$ cat config.mk
export PLATFORM = asap7
export DESIGN_NAME = move_unit
export DESIGN_NICKNAME = d
export VERILOG_FILES = /design/src/rtl/move_unit_pkg.sv /design/src/rtl/move_unit_hilo.sv /design/src/rtl/move_unit.sv
export SDC_FILE = /design/constraint.sdc
export NUM_CORES = 1
export LEC_CHECK = 0
export BUFFER_PORTS_ARGS = -buffer_cell BUFx2_ASAP7_75t_R
export CAP_MARGIN = 20
export CORE_UTILIZATION = 51
export CORNER = TC
export DETAILED_ROUTE_END_ITERATION = 7
export HOLD_SLACK_MARGIN = 10.0
export PLACE_DENSITY = 0.83
export RECOVER_POWER = 100
export SLEW_MARGIN = 15
export SYNTH_ARGS = -nofsm -noshare
export SYNTH_HDL_FRONTEND = slang
export SYNTH_SLANG_ARGS = --single-unit
$ cat constraint.sdc
# times in ps, capacitances in fF
create_clock -name clk -period 430 [get_ports clk]
set_input_delay 86 -clock clk [delete_from_list [all_inputs] [get_ports clk]]
set_output_delay 86 -clock clk [all_outputs]
set_load 1 [all_outputs]
$ cat src/rtl/move_unit_pkg.sv
// Shared instruction codes, FSM state encoding and CP0 direction codes
// for the move/coprocessor-transfer unit.
package move_unit_pkg;

   localparam int INST_WIDTH = 8;

   localparam logic [INST_WIDTH-1:0] INST_MOVZ = 8'h01;
   localparam logic [INST_WIDTH-1:0] INST_MOVN = 8'h02;
   localparam logic [INST_WIDTH-1:0] INST_MFHI = 8'h03;
   localparam logic [INST_WIDTH-1:0] INST_MFLO = 8'h04;
   localparam logic [INST_WIDTH-1:0] INST_MTHI = 8'h05;
   localparam logic [INST_WIDTH-1:0] INST_MTLO = 8'h06;
   localparam logic [INST_WIDTH-1:0] INST_MFC0 = 8'h07;
   localparam logic [INST_WIDTH-1:0] INST_MTC0 = 8'h08;

   localparam logic MEM_READ  = 1'b0;
   localparam logic MEM_WRITE = 1'b1;

   typedef enum logic [1:0] {
      MV_IDLE = 2'd0,
      MV_CP0  = 2'd1,
      MV_RESP = 2'd2
   } mv_state_e;

   function automatic logic is_cp0(input logic [INST_WIDTH-1:0] op);
      return (op == INST_MFC0) || (op == INST_MTC0);
   endfunction

endpackage

$ cat src/rtl/move_unit_hilo.sv
// Architectural HI/LO registers. The multiply/divide unit writes both
// halves; an MTHI/MTLO in the same cycle overrides only its own half.
// The bypass outputs show the value a same-cycle MFHI/MFLO must return.
module hilo_reg #(
   parameter int W = 32
) (
   input  logic         clk,
   input  logic         rst_n,
   input  logic         md_we_i,
   input  logic [W-1:0] md_hi_i,
   input  logic [W-1:0] md_lo_i,
   input  logic         mthi_we_i,
   input  logic         mtlo_we_i,
   input  logic [W-1:0] wdata_i,
   output logic [W-1:0] hi_o,
   output logic [W-1:0] lo_o,
   output logic [W-1:0] hi_byp_o,
   output logic [W-1:0] lo_byp_o
);

   logic [W-1:0] hi_q, hi_d, lo_q, lo_d;

   // Bypass the md result for reads, then let MT* win for its own half
   always_comb begin
      hi_byp_o = md_we_i ? md_hi_i : hi_q;
      lo_byp_o = md_we_i ? md_lo_i : lo_q;
      hi_d     = mthi_we_i ? wdata_i : hi_byp_o;
      lo_d     = mtlo_we_i ? wdata_i : lo_byp_o;
   end

   // HI/LO storage with synchronous clear
   always_ff @(posedge clk) begin
      if (!rst_n) begin
         hi_q <= '0;
         lo_q <= '0;
      end else begin
         hi_q <= hi_d;
         lo_q <= lo_d;
      end
   end

   assign hi_o = hi_q;
   assign lo_o = lo_q;

endmodule

$ cat src/rtl/move_unit.sv
// Move / coprocessor-transfer unit: MOVZ/MOVN, HI/LO moves and CP0
// transfers with a bounded acknowledge wait. All outputs are registered.
module move_unit
   import move_unit_pkg::*;
#(
   parameter int DATA_WIDTH     = 32,
   parameter int CP0_ADDR_WIDTH = 5,
   parameter int CP0_SEL_WIDTH  = 3,
   parameter int CP0_TIMEOUT    = 15
) (
   input  logic                      clk,
   input  logic                      rst_n,
   input  logic                      flush,
   input  logic                      in_valid,
   output logic                      in_ready,
   input  logic [INST_WIDTH-1:0]     inst,
   input  logic [DATA_WIDTH-1:0]     raw_inst,
   input  logic [DATA_WIDTH-1:0]     data,
   input  logic [DATA_WIDTH-1:0]     cond,
   input  logic                      md_we,
   input  logic [DATA_WIDTH-1:0]     md_hi,
   input  logic [DATA_WIDTH-1:0]     md_lo,
   output logic [DATA_WIDTH-1:0]     hi,
   output logic [DATA_WIDTH-1:0]     lo,
   output logic                      cp0_req,
   output logic                      cp0_we,
   output logic [CP0_ADDR_WIDTH-1:0] cp0_addr,
   output logic [CP0_SEL_WIDTH-1:0]  cp0_sel,
   output logic [DATA_WIDTH-1:0]     cp0_wdata,
   input  logic [DATA_WIDTH-1:0]     cp0_rdata,
   input  logic                      cp0_ack,
   output logic                      out_valid,
   output logic [DATA_WIDTH-1:0]     res,
   output logic                      res_we,
   output logic                      cp0_err
);

   localparam int TW = $clog2(CP0_TIMEOUT + 1);
   localparam logic [TW-1:0] TMO_LIM = TW'(CP0_TIMEOUT);

   mv_state_e                 state_q;
   logic                      in_ready_q, cp0_req_q, cp0_we_q;
   logic [CP0_ADDR_WIDTH-1:0] cp0_addr_q;
   logic [CP0_SEL_WIDTH-1:0]  cp0_sel_q;
   logic [DATA_WIDTH-1:0]     cp0_wdata_q, res_q;
   logic                      out_valid_q, res_we_q, cp0_err_q;
   logic [TW-1:0]             tmo_q, tmo_d;
   logic                      accept;
   logic [DATA_WIDTH-1:0]     hi_byp, lo_byp;
   logic                      unused_raw;

   // Only the register/select fields of the raw word matter here
   assign unused_raw = ^raw_inst;

   // Flush blocks acceptance, so a flushed MTHI/MTLO never touches HI/LO
   assign accept = (state_q == MV_IDLE) && in_valid && !flush;
   assign tmo_d  = tmo_q + TW'(1);

   hilo_reg #(.W(DATA_WIDTH)) u_hilo (
      .clk       (clk),
      .rst_n     (rst_n),
      .md_we_i   (md_we),
      .md_hi_i   (md_hi),
      .md_lo_i   (md_lo),
      .mthi_we_i (accept && (inst == INST_MTHI)),
      .mtlo_we_i (accept && (inst == INST_MTLO)),
      .wdata_i   (data),
      .hi_o      (hi),
      .lo_o      (lo),
      .hi_byp_o  (hi_byp),
      .lo_byp_o  (lo_byp)
   );

   // Control FSM with registered handshake, CP0 port and result outputs
   always_ff @(posedge clk) begin
      if (!rst_n) begin
         state_q     <= MV_IDLE;
         in_ready_q  <= 1'b1;
         cp0_req_q   <= 1'b0;
         cp0_we_q    <= MEM_READ;
         cp0_addr_q  <= '0;
         cp0_sel_q   <= '0;
         cp0_wdata_q <= '0;
         out_valid_q <= 1'b0;
         res_q       <= '0;
         res_we_q    <= 1'b0;
         cp0_err_q   <= 1'b0;
         tmo_q       <= '0;
      end else if (flush) begin
         state_q     <= MV_IDLE;
         in_ready_q  <= 1'b1;
         cp0_req_q   <= 1'b0;
         out_valid_q <= 1'b0;
         res_we_q    <= 1'b0;
         cp0_err_q   <= 1'b0;
         tmo_q       <= '0;
      end else begin
         case (state_q)
            MV_IDLE: begin
               out_valid_q <= 1'b0;
               res_we_q    <= 1'b0;
               cp0_err_q   <= 1'b0;
               if (in_valid) begin
                  in_ready_q <= 1'b0;
                  if (is_cp0(inst)) begin
                     state_q     <= MV_CP0;
                     cp0_req_q   <= 1'b1;
                     cp0_we_q    <= (inst == INST_MTC0) ? MEM_WRITE : MEM_READ;
                     cp0_addr_q  <= raw_inst[11 +: CP0_ADDR_WIDTH];
                     cp0_sel_q   <= raw_inst[0 +: CP0_SEL_WIDTH];
                     cp0_wdata_q <= data;
                     tmo_q       <= '0;
                  end else begin
                     state_q     <= MV_RESP;
                     out_valid_q <= 1'b1;
                     case (inst)
                        INST_MOVZ: begin res_q <= data;   res_we_q <= (cond == '0); end
                        INST_MOVN: begin res_q <= data;   res_we_q <= (cond != '0); end
                        INST_MFHI: begin res_q <= hi_byp; res_we_q <= 1'b1;         end
                        INST_MFLO: begin res_q <= lo_byp; res_we_q <= 1'b1;         end
                        default:   res_we_q <= 1'b0;
                     endcase
                  end
               end
            end
            MV_CP0: begin
               // An ack in the limit cycle still completes normally
               if (cp0_ack) begin
                  state_q     <= MV_RESP;
                  cp0_req_q   <= 1'b0;
                  out_valid_q <= 1'b1;
                  res_we_q    <= (cp0_we_q == MEM_READ);
                  if (cp0_we_q == MEM_READ) res_q <= cp0_rdata;
               end else if (tmo_d == TMO_LIM) begin
                  state_q     <= MV_RESP;
                  cp0_req_q   <= 1'b0;
                  out_valid_q <= 1'b1;
                  cp0_err_q   <= 1'b1;
                  res_q       <= '0;
                  res_we_q    <= 1'b0;
               end else begin
                  tmo_q <= tmo_d;
               end
            end
            MV_RESP: begin
               state_q     <= MV_IDLE;
               in_ready_q  <= 1'b1;
               out_valid_q <= 1'b0;
               res_we_q    <= 1'b0;
               cp0_err_q   <= 1'b0;
            end
            default: state_q <= MV_IDLE;
         endcase
      end
   end

   assign in_ready  = in_ready_q;
   assign cp0_req   = cp0_req_q;
   assign cp0_we    = cp0_we_q;
   assign cp0_addr  = cp0_addr_q;
   assign cp0_sel   = cp0_sel_q;
   assign cp0_wdata = cp0_wdata_q;
   assign out_valid = out_valid_q;
   assign res       = res_q;
   assign res_we    = res_we_q;
   assign cp0_err   = cp0_err_q;

endmodule

# ---- After elaboration in Yosys (flattened, before gate mapping)
# Cells that the tools add are included.
# Widths: inputs -> output; s select.
dict set report op_classes {
  add_sub_neg 1
  mux 41
  bitwise_logic 3
  n_eq_ne 20
  n_reduce_logical 25
}
# cell n
set ops {}
lappend ops {{$mux 32} 9}
lappend ops {{$pmux 32 s3} 1}
lappend ops {{$pmux 32 s2} 1}
lappend ops {{$eq 8x3->1 const B} 4}
lappend ops {{$logic_not 32->1} 1}
lappend ops {{$reduce_bool 32->1} 1}
lappend ops {{$eq 8x2->1 const B} 2}
lappend ops {{$mux 4} 4}
lappend ops {{$mux 1} 14}
lappend ops {{$ne 2x2->1 const B} 5}
lappend ops {{$pmux 1 s3} 3}
lappend ops {{$eq 8x1->1 const B} 1}
lappend ops {{$eq 8x4->1 const B} 1}
lappend ops {{$mux 2} 4}
lappend ops {{$pmux 4 s2} 1}
lappend ops {{$reduce_and 4->1} 2}
lappend ops {{$reduce_or 2->1} 4}
lappend ops {{$reduce_and 7->1} 1}
lappend ops {{$ne 3x3->1 const B} 2}
lappend ops {{$pmux 1 s2} 3}
lappend ops {{$reduce_and 2->1} 3}
lappend ops {{$reduce_bool 2->1} 3}
lappend ops {{$reduce_and 5->1} 1}
lappend ops {{$add 4x1->4 const B} 1}
lappend ops {{13 further kinds} 18}
dict set report word_totals {
  regBits 148
  word_cells 104
  output_inout_bits 142
}

# ---- Longest topological paths before layout
# Gate-level depths: netlist of run 1.
dict set report depth {
  word_depth 6
  mapped_depth 9
  ltp_nobuf 6
}

# ---- Cells and area by module
# Synthesis of run 1 repeated with hierarchy kept, for this count alone.
dict set report hier_totals {
  cells_unflattened 1040
  hier_area_um2 124.965
}
# module seq_area_each_um2 area_per_inst_um2 cells_each instances
set by_module_without_submodules {}
lappend by_module_without_submodules {move_unit 24.494 75.277 621 1}
lappend by_module_without_submodules {hilo_reg 18.662 49.689 419 1}

# ---- Worst setup path after synthesis of run 1
# OpenSTA, ideal clock, no wires.
dict set report synth_path {
  path_kind {input to register}
  from {input inst[5]}
  to {register res_q[10] (netlist: res[10])}
  arrival_ps 333.7
  required_ps 409.9
  setup_ps 20.1
  path_slack_ps 76.2
  path_stages 8
  cell_sequence {OR5x1 OR3x1 AND4x1 OR4x1 BUFx6f BUFx6f NAND2x1 OA211x2}
}
dict set report synth_via {
  elab_chain_cells 6
  word_cells_on_any_way 15
  cone_classes {8 x eq/ne; 4 x mux; 3 x reduce/logical}
}
# element line_no
set synth_lines {}
lappend synth_lines {{start: declaration} move_unit.sv:16} ;# input logic [INST_WIDTH-1:0] inst,
lappend synth_lines {{$eq 8x2->1 or $eq 8x1->1 (tied branches)} move_unit.sv:116} ;# case (inst)
lappend synth_lines {{$reduce_or 2->1 (no line)} n/a}
lappend synth_lines {{$pmux 32 s3} move_unit.sv:116}
lappend synth_lines {{$mux 32} move_unit.sv:105} ;# if (is_cp0(inst)) begin
lappend synth_lines {{$mux 32} move_unit.sv:103} ;# if (in_valid) begin
lappend synth_lines {{$pmux 32 s2} move_unit.sv:98} ;# case (state_q)
lappend synth_lines {{end signal: assignment} move_unit.sv:117} ;# INST_MOVZ: begin res_q <= data; res_we_q <= (cond == '0); end
lappend synth_lines {{end signal: assignment} move_unit.sv:118} ;# INST_MOVN: begin res_q <= data; res_we_q <= (cond != '0); end
lappend synth_lines {{end signal: assignment} move_unit.sv:133} ;# if (cp0_we_q == MEM_READ) res_q <= cp0_rdata;
lappend synth_lines {{end: declaration} move_unit.sv:45} ;# logic [DATA_WIDTH-1:0] cp0_wdata_q, res_q;
# Several ways; a longest one is shown, not always the timed one. The select of a mux whose other input is x is not followed.
# A chain may end at the register's enable or synchronous reset.

# ---- Worst setup path after layout of run 1
dict set report layout_path {
  from {register state_q[0]}
  to {register res_q[13] (netlist: res[13])}
}
dict set report layout_via {
  elab_chain_cells 3
  word_cells_on_any_way 10
  cone_classes {6 x eq/ne; 1 x mux; 3 x reduce/logical}
}
# element line_no
set layout_lines {}
lappend layout_lines {{start: declaration} move_unit.sv:41} ;# mv_state_e state_q;
lappend layout_lines {{start signal: assignment} move_unit.sv:77} ;# state_q <= MV_IDLE;
lappend layout_lines {{start signal: assignment} move_unit.sv:90} ;# state_q <= MV_IDLE;
lappend layout_lines {{start signal: assignment} move_unit.sv:106} ;# state_q <= MV_CP0;
lappend layout_lines {{$eq 2x1->1 or $logic_not 2->1 (tied branches)} move_unit.sv:98}
lappend layout_lines {{$ne 3x3->1 (no line) (tied with other cells)} n/a}
lappend layout_lines {{$reduce_and 7->1 (no line)} n/a}
# Several ways; a longest one is shown, not always the timed one.

==> impl_metrics.json, run 1 <==
{
  "status": "finished clean",
  "dieHeight_um": 17.1,
  "tritoncts": "done",
  "drt_iter0_drc": 227,
  "reg2regPathDepth": 7,
  "clk_latency_ps": 84,
  "dpl-instance-area_um2": 138,
  "hp-start": "raw_inst[15]",
  "holdPathEnd": "cp0_addr[4]",
  "numCtsBuffers": 17,
  "ys_seq_area_share_pct": 37.4,
  "synth.area.top_cells": "DFFHQNx1 37%, OA211x2 14%, AO21x1 7.6%, NAND2x1 6.2%, INVx1 5.9%",
  "setup_viol": 0,
  "r2r_slack_ps": 38,
  "synthMostInstantiatedCell": "INVx1",
  "drv_slew": 0,
  "yosysUniqueCellTypes": 26,
  "globalplace.congestion": 0.571,
  "core-area_um2": 223,
  "cts.clk_slew.worst_paths_ps": 18,
  "critPathMaxFanout": 64,
  "n_antenna_cell": 0,
  "critPathMostFrequentCell": "NAND2x1",
  "crit_family": "buffers and inverters",
  "max_cap_violations": 0,
  "port_buffers": 323,
  "vias_per_cell": 7.35,
  "synth_commonest_cells": "157 x INVx1, 148 x DFFHQNx1, 138 x OA211x2, 100 x AO21x1, 82 x NAND2x1",
  "fin_nets": 1460,
  "cts_hold_buffers": 0,
  "synth_seq_cells": 148,
  "first_pass_iters": 4,
  "h-tree-depth": 4,
  "hold_slack_ps": 31.6,
  "synth_fp_nets": 1176,
  "synthArstFlopShare_pct": 0,
  "num_rows": 55,
  "worstSetupPathDepth": 7,
  "track_usage_pct": 12.8,
  "criticalPathCategory": "flip-flop to flip-flop",
  "hp-class": "primary input to flip-flop",
  "yosys.area_share.simple_pct": 20.2,
  "overflow": 0,
  "ys.flop_type": "DFFHQNx1",
  "drt-wirelength-per-cell_um": 2.28,
  "p_leak_nw": 141,
  "r2r_end": "res[13]",
  "critPathLaunchType": "flip-flop",
  "fmax_mhz": 2550,
  "slew_headroom_pct": 33.5,
  "post-route-util_pct": 64.4,
  "avgSynthCellArea_um2": 0.119,
  "tns_ps": 0,
  "endpoint_kind": "flip-flop",
  "slowest_stage": "DFFHQNx1",
  "die-area_um2": 291,
  "synth_top_cell_by_area": "DFFHQNx1",
  "die_x_um": 17.1,
  "dpl.hpwl_mm": 2.26,
  "fin_crit_sh_pct": 91.2,
  "min_period_ps": 392,
  "ys.warnings.count": 1,
  "cts.sink_count": 148,
  "synth_compound_area_share_pct": 30.6,
  "synth_fa_ha_area_share_pct": 0,
  "drive_gt1_share_pct": 52.3,
  "final_cell_area_um2": 144,
  "grt_pass1_vias": 9457,
  "cts-root-buf": "BUFx4",
  "vias": 10124,
  "vdd.ir_drop.worst_mv": 3.49,
  "synth_top_area_share_pct": 37.4,
  "skew_ps": 6.06,
  "drc": 0,
  "hold_viol_final": 0,
  "crit_chain": "INVx1 > OA21x2 > NAND2x1 > OR4x1 > BUFx3 > NAND2x1 > OA211x2",
  "dp_slack_ps": 38.6,
  "syn_inst": 970,
  "cts_setup_buffers": 0,
  "cp.buffers_inverters": 2,
  "worstPathRequired_ps": 499,
  "drt.antenna.violating_nets": 0,
  "r2r-start": "state_q[0]",
  "setup_ws_ps": 37.9,
  "synth_area_um2": 116,
  "cts_buffer_depth": 2,
  "setup.worst_path.start": "state_q[0]",
  "grt_pass1_wl_mm": 4.71,
  "routed_wl_mm": 3.14,
  "io_pins": 348,
  "power.density_mw_per_mm2": 6990,
  "crit_path_max_incr_delay_ps": 76,
  "worstPathArrival_ps": 461,
  "start_util_pct": 51.8,
  "grt_max_degree": 85,
  "fillers": 1200,
  "cts_resized": 0,
  "synth_xor_area_share_pct": 0.139,
  "worstHoldPathCells": 2,
  "synth_comb_area_leader": "compound AO/OA/AOI/OAI gates",
  "grt_setup_unrepaired": "false",
  "area_growth_pct": 24.4,
  "tightest_slew_ps": 213
}
==> final cells by class <==
class | count | area [um2] | area share (%)
clock buffer | 22 | 4.87 | 3.39
clock inverter | 10 | 1.18 | 0.822
inverter | 157 | 6.88 | 4.79
multi-input combinational | 585 | 58.9 | 41.0
sequential | 148 | 43.2 | 30.0
tap | 110 | 3.21 | 2.23
timing repair buffer | 345 | 25.5 | 17.7
==> cells by family (layout without fill, tap and decap cells) <==
family / count (synthesis) / after routing
XOR/XNOR: 1 / 1
flip-flops: 148 / 148
buffers and inverters: 237 / 534
AO/OA/AOI/OAI: 322 / 322
AND/OR/NAND/NOR: 262 / 262
==> state kept, by name (all words and copies together) (netlist names) <==
signal / count
cp0_addr: 5
cp0_err: 1
cp0_req: 1
cp0_sel: 3
cp0_wdata: 32
cp0_we: 1
in_ready: 1
out_valid: 1
res: 32
res_we: 1
state_q: 2
tmo_q: 4
u_hilo.hi_o: 32
u_hilo.lo_o: 32
==> through the flow <==
stage	instances	total power, W
after floorplan	970	0.000531
after global placement	1345	0.000582
after detailed placement	1345	0.000583
after CTS	1377	0.00100
after global routing	1377	0.00102
final	1377	0.00100
==> cells in the final DEF (no fill, tap or decap), drive strengths merged <==
| cell | count |
|---|---|
| AO22 | 30 |
| OAI21 | 2 |
| AO32 | 34 |
| OR2 | 65 |
| AO221 | 3 |
| INV | 166 |
| AO31 | 1 |
| CKINVDC | 1 |
| AND2 | 70 |
| XOR2 | 1 |
| AOI211 | 3 |
| OA211 | 138 |
| OR5 | 7 |
| AO21 | 100 |
| NAND2 | 82 |
| OR4 | 12 |
| DFFHQN | 148 |
| OR3 | 5 |
| AND3 | 12 |
| BUF | 367 |
| AOI21 | 3 |
| AND4 | 3 |
| OA21 | 8 |
| NOR2 | 6 |
==> worst max path at each step <==
stage	end	slack, ps
floorplan	res[10]	76
global placement	res[14]	40
global route	res[11]	29
detailed placement	res[13]	39
finish	res[13]	38
CTS	u_hilo.hi_o[13]	69
==> routing by layer <==
| layer | vias to the layer above | wire [um] | part of all wire [%] | global-route usage (%) |
|---|---|---|---|---|
| M7 | - | 0 | 0 | 0 |
| M6 | 0 | 0 | 0 | 0 |
| M5 | 0 | 207 | 6.6 | 5.04 |
| M4 | 219 | 472 | 15 | 5.38 |
| M3 | 863 | 1390 | 44 | 24.0 |
| M2 | 5154 | 1070 | 34 | 28.5 |
| M1 | 3888 | - | - | - |
==> report_power, final <==
part,internal [W],total (W),switching (W)
logic,0.0000797,0.000144,0.0000640
clock network,0.000252,0.000433,0.000181
registers,0.000422,0.000427,0.00000465
(Power assumes the default switching activity.)
==> run 2: changes to the inputs <==
--- a/config.mk
+++ b/config.mk
@@ -7,11 +7,13 @@
 export LEC_CHECK = 0
 export BUFFER_PORTS_ARGS = -buffer_cell BUFx2_ASAP7_75t_R
 export CAP_MARGIN = 20
-export CORE_UTILIZATION = 51
+export CELL_PAD_IN_SITES_DETAIL_PLACEMENT = 1
+export CELL_PAD_IN_SITES_GLOBAL_PLACEMENT = 1
+export CORE_UTILIZATION = 38
 export CORNER = TC
 export DETAILED_ROUTE_END_ITERATION = 7
 export HOLD_SLACK_MARGIN = 10.0
-export PLACE_DENSITY = 0.83
+export PLACE_DENSITY_LB_ADDON = 0.1
 export RECOVER_POWER = 100
 export SLEW_MARGIN = 15
 export SYNTH_ARGS = -nofsm -noshare
==> run 2 against run 1 <==
Effect of this change: hold slack got worse by 0.40 ps; non-clock buffer count increased by 1; power increased by 0.55%; fmax up 11%; final cell count grew 1.3%; clock skew barely moved; clock power about the same; sequential share of layout area shrank 0.10 points; first-iteration DRC count is 5.3% lower; routed wire length increased by 13%.
==> impl_metrics.json, run 2 (synthesis gave the netlist of run 1 again) <==
{
  "hold_viol_final": 0,
  "die-area_um2": 378,
  "slew_headroom_pct": 36.1,
  "crit_chain": "BUFx2 > OR2x2 > AO31x2 > NAND2x1 > OR4x1 > BUFx2 > NAND2x1 > OA211x2",
  "worstPathArrival_ps": 425,
  "n_antenna_cell": 0,
  "drt.antenna.violating_nets": 0,
  "grt_setup_unrepaired": "false",
  "tritoncts": "done",
  "port_buffers": 323,
  "max_cap_violations": 0,
  "dieHeight_um": 19.4,
  "vias": 10070,
  "cp.buffers_inverters": 2,
  "vias_per_cell": 7.22,
  "p_leak_nw": 141,
  "setup_viol": 0,
  "tns_ps": 0,
  "drc": 0,
  "final_common_cell": "BUFx2",
  "drt-wirelength-per-cell_um": 2.55,
  "start_util_pct": 38.4,
  "slowest_stage": "BUFx2",
  "io_pins": 348,
  "num_rows": 64,
  "area_growth_pct": 24.8,
  "power_frac_clock_pct": 43.3,
  "h-tree-depth": 4,
  "dpl.hpwl_mm": 2.54,
  "first_pass_iters": 4,
  "endpoint_kind": "flip-flop",
  "cts_hold_buffers": 0,
  "fin_crit_sh_pct": 82.4,
  "fin_nets": 1461,
  "cts_buffer_depth": 2,
  "numCtsBuffers": 17,
  "cts_setup_buffers": 0,
  "drv_slew": 0,
  "criticalPathCategory": "flip-flop to flip-flop",
  "tightest_slew_ps": 205,
  "p_comb_share_pct": 14.4,
  "power.density_mw_per_mm2": 7000,
  "hp-class": "primary input to flip-flop",
  "vdd.ir_drop.worst_mv": 2.17,
  "critPathLaunchType": "flip-flop",
  "overflow": 0,
  "power_switching_w": 0.000235,
  "critPathMaxFanout": 30,
  "status": "finished clean",
  "cts.sink_count": 148,
  "track_usage_pct": 11.3,
  "worstPathRequired_ps": 501,
  "min_period_ps": 354,
  "clk_latency_ps": 86,
  "post-route-util_pct": 48.0,
  "grt_pass1_vias": 9771,
  "grt_max_degree": 84,
  "skew_ps": 6.04,
  "fmax_mhz": 2820,
  "drive_gt1_share_pct": 52.2,
  "core-area_um2": 300,
  "internal-power_w": 0.000774,
  "most-common-layout-cells": "334 x BUFx2, 156 x INVx1, 148 x DFFHQNx1",
  "crit_family": "simple AND/OR/NAND/NOR gates",
  "cts.clk_slew.worst_paths_ps": 16,
  "globalplace.congestion": 0.572,
  "seqPwrFrac_pct": 42.4,
  "cts-root-buf": "BUFx4",
  "drt_iter0_drc": 215,
  "routed_wl_mm": 3.55,
  "die_x_um": 19.4,
  "crit_path_max_incr_delay_ps": 64,
  "cts_resized": 0,
  "fillers": 2131,
  "grt_pass1_wl_mm": 5.33,
  "switching_share_pct": 23.3
}
## run 2: changes by cell type in the layout (fill, tap and decap cells not counted), moves of 2 or more
cell and delta:
OR4x2 -2, BUFx4f +4, OR4x1 +2, INVx6 -4
BUFx3 -6, BUFx10 +5, BUFx2 +4
## run 2: layout make-up
class	instances	area (um2)	area share, %
Clock inverter	3	0.219	0.152
Multi-Input combinational cell	585	58.8	40.8
Tap cell	128	3.73	2.59
Inverter	157	6.88	4.77
Timing Repair Buffer	346	25.7	17.8
Clock buffer	28	5.64	3.91
Sequential cell	148	43.2	29.9
## run 2: through the flow
step	setup WS, ps	instance area, um2	cells	hold slack [ps]	total power, W
final	75.7	144	1395	31.2	0.00101
after global routing	66.0	144	1395	23.8	0.00103
after CTS	103	145	1395	26.3	0.00101
after detailed placement	26.6	139	1364	67.8	0.000586
after global placement	29.3	139	1364	66.9	0.000585
after floorplan	76.2	116	970	64.6	0.000531
## run 2: worst paths after layout
path | from | end | slack (ps) | cells past startpoint
worst max-delay path | state_q[0] | res[19] | 76 | 8
worst min-delay path | raw_inst[11] | cp0_addr[0] | 31 | 2
worst max register to register | state_q[0] | res[19] | 76 | 8
worst min register to register | cp0_req | cp0_req | 67 | 2
## run 2: power groups by stage
| stage | clock network, W | registers, W | logic [W] |
|---|---|---|---|
| 6_report | 0.000436 | 0.000428 | 0.000145 |
| 2_1_floorplan | 0 | 0.000440 | 0.0000907 |
| 5_1_grt | 0.000452 | 0.000427 | 0.000153 |
| 4_1_cts | 0.000439 | 0.000428 | 0.000146 |
| 3_3_place_gp | 0 | 0.000440 | 0.000145 |
| 3_5_place_dp | 0 | 0.000441 | 0.000145 |
## run 2: metal layers
| metal | vias up | wire length, um | share of wire, % | track usage [%] |
|---|---|---|---|---|
| M1 | 3889 | - | - | - |
| M2 | 5324 | 1410 | 40 | 24.9 |
| M3 | 646 | 1560 | 44 | 20.9 |
| M4 | 207 | 355 | 10 | 4.64 |
| M5 | 2 | 228 | 6.4 | 4.96 |
| M6 | 2 | 0 | 0 | 0 |
| M7 | - | 0 | 0 | 0 |
==> run 3: changes to the inputs <==
--- a/config.mk
+++ b/config.mk
@@ -5,11 +5,12 @@
 export SDC_FILE = /design/constraint.sdc
 export NUM_CORES = 1
 export LEC_CHECK = 0
+export ABC_AREA = 1
 export BUFFER_PORTS_ARGS = -buffer_cell BUFx2_ASAP7_75t_R
 export CAP_MARGIN = 20
 export CELL_PAD_IN_SITES_DETAIL_PLACEMENT = 1
 export CELL_PAD_IN_SITES_GLOBAL_PLACEMENT = 1
-export CORE_UTILIZATION = 38
+export CORE_UTILIZATION = 39
 export CORNER = TC
 export DETAILED_ROUTE_END_ITERATION = 7
 export HOLD_SLACK_MARGIN = 10.0
==> constraint.sdc (replaced) <==
# times in ps, capacitances in fF
create_clock -name clk -period 370 [get_ports clk]
set_input_delay 74 -clock clk [delete_from_list [all_inputs] [get_ports clk]]
set_output_delay 74 -clock clk [all_outputs]
set_load 1 [all_outputs]
==> run 3 against run 2 <==
Effect of this change: critical path type unchanged; routed wire length increased by 9.2%; worst setup slack got worse by 39 ps; largest cell class unchanged; via count increased by 10%; clock skew decreased by 0.82 ps; area after synthesis increased by 16%.
==> impl_metrics.json, run 3 <==
{
  "status": "finished clean",
  "fillers": 2520,
  "power_switching_w": 0.000298,
  "seqPwrFrac_pct": 43.7,
  "hp-class": "primary input to flip-flop",
  "synth_commonest_cells": "194 x INVx1, 148 x DFFHQNx1, 148 x OA21x2, 124 x NAND2x1, 106 x NOR2x1",
  "holdPathEnd": "cp0_wdata[31]",
  "post-route-util_pct": 48.2,
  "tritoncts": "done",
  "critPathMostFrequentCell": "AOI21x1",
  "cts_resized": 0,
  "fmax_mhz": 3000,
  "cts.clk_slew.worst_paths_ps": 16,
  "endpoint_kind": "flip-flop",
  "critPathMaxFanout": 20,
  "drt-wirelength-per-cell_um": 2.40,
  "cts_setup_buffers": 0,
  "slew_headroom_pct": 33.7,
  "track_usage_pct": 11.1,
  "grt_pass1_wl_mm": 5.90,
  "yosysUniqueCellTypes": 26,
  "min_period_ps": 333,
  "numCtsBuffers": 17,
  "r2r_slack_ps": 37,
  "total_power_w": 0.00115,
  "overflow": 0,
  "drv_slew": 0,
  "synthMostInstantiatedCell": "INVx1",
  "start_util_pct": 39.5,
  "reg2regPathDepth": 8,
  "skew_ps": 5.21,
  "multi_input_area_um2": 75.6,
  "internal-power_w": 0.000848,
  "synthArstFlopShare_pct": 0,
  "fin_crit_sh_pct": 90.1,
  "routed-wl-m4_um": 368,
  "tightest_slew_ps": 212,
  "drt_iter0_drc": 155,
  "worstPathRequired_ps": 441,
  "syn_inst": 1173,
  "slowest_stage": "DFFHQNx1",
  "max_cap_violations": 0,
  "grt_max_degree": 107,
  "tns_ps": 0,
  "cts.sink_count": 148,
  "globalplace.congestion": 0.550,
  "ys.flop_type": "DFFHQNx1",
  "drc": 0,
  "n_antenna_cell": 0,
  "dieHeight_um": 20.5,
  "switching_share_pct": 26.0,
  "power_frac_clock_pct": 38.0,
  "ys_seq_area_share_pct": 32.2,
  "p_comb_share_pct": 18.3,
  "num_rows": 68,
  "synth_area_um2": 134,
  "drt.antenna.violating_nets": 0,
  "clk_latency_ps": 86,
  "routed_wl_mm": 3.88,
  "p_leak_nw": 155,
  "fin_nets": 1676,
  "crit_chain": "NAND2x1 > NOR2x1 > AOI21x1 > NAND2x1 > AOI21x1 > BUFx3 > OAI21x1 > AOI21x1",
  "core-area_um2": 339,
  "synth_top_area_share_pct": 32.2,
  "synth.area.top_cells": "DFFHQNx1 32%, OA21x2 11%, NAND2x1 8.1%, NOR2x1 6.9%, AND3x1 6.5%",
  "ys.warnings.count": 1,
  "first_pass_iters": 3,
  "cts_buffer_depth": 2,
  "hp-start": "data[31]",
  "io_pins": 348,
  "vdd.ir_drop.worst_mv": 2.92,
  "r2r_end": "res[26]",
  "dr_wl_m3_mm": 1.81,
  "synth_fp_nets": 1379,
  "crit_path_max_incr_delay_ps": 77,
  "dpl.hpwl_mm": 2.86,
  "vias": 11096,
  "hold_slack_ps": 21.3,
  "die_x_um": 20.5,
  "h-tree-depth": 4,
  "r2r-start": "state_q[1]",
  "worstHoldPathCells": 2,
  "seqCellArea_um2": 43.2,
  "die-area_um2": 422,
  "power.density_mw_per_mm2": 7020,
  "cts-root-buf": "BUFx4",
  "grt_pass1_vias": 10899,
  "area_growth_pct": 21.9,
  "synth_top_cell_by_area": "DFFHQNx1",
  "setup_viol": 0,
  "wl_m2_mm": 1.48,
  "synth_seq_cells": 148,
  "vias_per_cell": 6.86,
  "grt_setup_unrepaired": "false",
  "port_buffers": 323,
  "avgSynthCellArea_um2": 0.114,
  "hold_viol_final": 0,
  "worstPathArrival_ps": 404,
  "critPathLaunchType": "flip-flop",
  "final_common_cell": "BUFx2",
  "drive_gt1_share_pct": 39.5,
  "criticalPathCategory": "flip-flop to flip-flop",
  "most-common-layout-cells": "341 x BUFx2, 194 x INVx1, 148 x OA21x2, 148 x DFFHQNx1, 125 x NAND2x1"
}
-- run 3: changes by cell type in the layout (fill, tap and decap cells not counted), moves of 32 or more --
| cell | change |
|---|---|
| OA211x2 | -136 |
| AO32x1 | -34 |
| AND2x2 | -55 |
| AND3x1 | +88 |
| OR2x2 | -65 |
| AO21x1 | -63 |
| OAI21x1 | +65 |
| OAI22x1 | +32 |
| NAND2x1 | +43 |
| OA21x2 | +140 |
| AOI21x1 | +72 |
| NOR2x1 | +100 |
| INVx1 | +38 |
-- run 3: worst max path at each step --
stage	from	to	slack [ps]
after detailed placement	inst[6]	cp0_sel[0]	36
final	state_q[1]	res[26]	37
after global placement	inst[6]	cp0_sel[0]	39
after CTS	state_q[1]	res[26]	49
after floorplan	inst[6]	res[10]	85
after global routing	state_q[1]	res[26]	19
-- run 3: power by group through the flow --
stage	Combinational (W)	Clock, W	Sequential [W]
6_report	0.000210	0.000436	0.000501
5_1_grt	0.000221	0.000455	0.000501
4_1_cts	0.000211	0.000441	0.000501
3_5_place_dp	0.000209	0	0.000516
3_3_place_gp	0.000208	0	0.000516
2_1_floorplan	0.000137	0	0.000514
-- run 3: metal layers --
metal  GRT usage (%)  vias to the layer above
M1                 -                     4355
M2              23.5                     5911
M3              21.9                      611
M4              4.44                      217
M5              4.52                        2
M6                 0                        0
M7                 0                        -
-- run 3: cell type report --
type / instances / share of cell area (%)
Multi-Input combinational cell: 746 / 46.3
Sequential cell: 148 / 26.4
Timing Repair Buffer: 361 / 16.7
Inverter: 196 / 5.27
Clock buffer: 28 / 2.87
Tap cell: 136 / 2.43
Clock inverter: 2 / 0.0892
-- run 3: worst max-delay path: cells and delay by family (launching register included) --
kind | cells | cell delay [ps]
flip-flops | 1 | 77
AO/OA/AOI/OAI | 4 | 91
buffers and inverters | 1 | 51
AND/OR/NAND/NOR | 3 | 90
-- run 3: cells by family after synthesis --
kind of cell    after synthesis  share of synthesized area (%)
flops                       148                           32.2
xor+xnor                      1                          0.120
compound gates              362                           29.8
simple gates                383                           26.5
buf+inv                     279                           11.4
-- run 3: repair_timing --
action | CTS | global route
hold buffers | 8 | 0
endpoints found under the setup margin | 0 | 0
hold endpoints to repair | 8 | 0
-- run 3: metrics by stage --
step	worst slack (ps)	cell area (um2)	std cells
5_1_grt	18.5	163	1617
4_1_cts	48.9	164	1617
3_5_place_dp	36.2	158	1579
6_report	36.6	163	1617
2_1_floorplan	85.4	134	1173
3_3_place_gp	38.6	158	1579
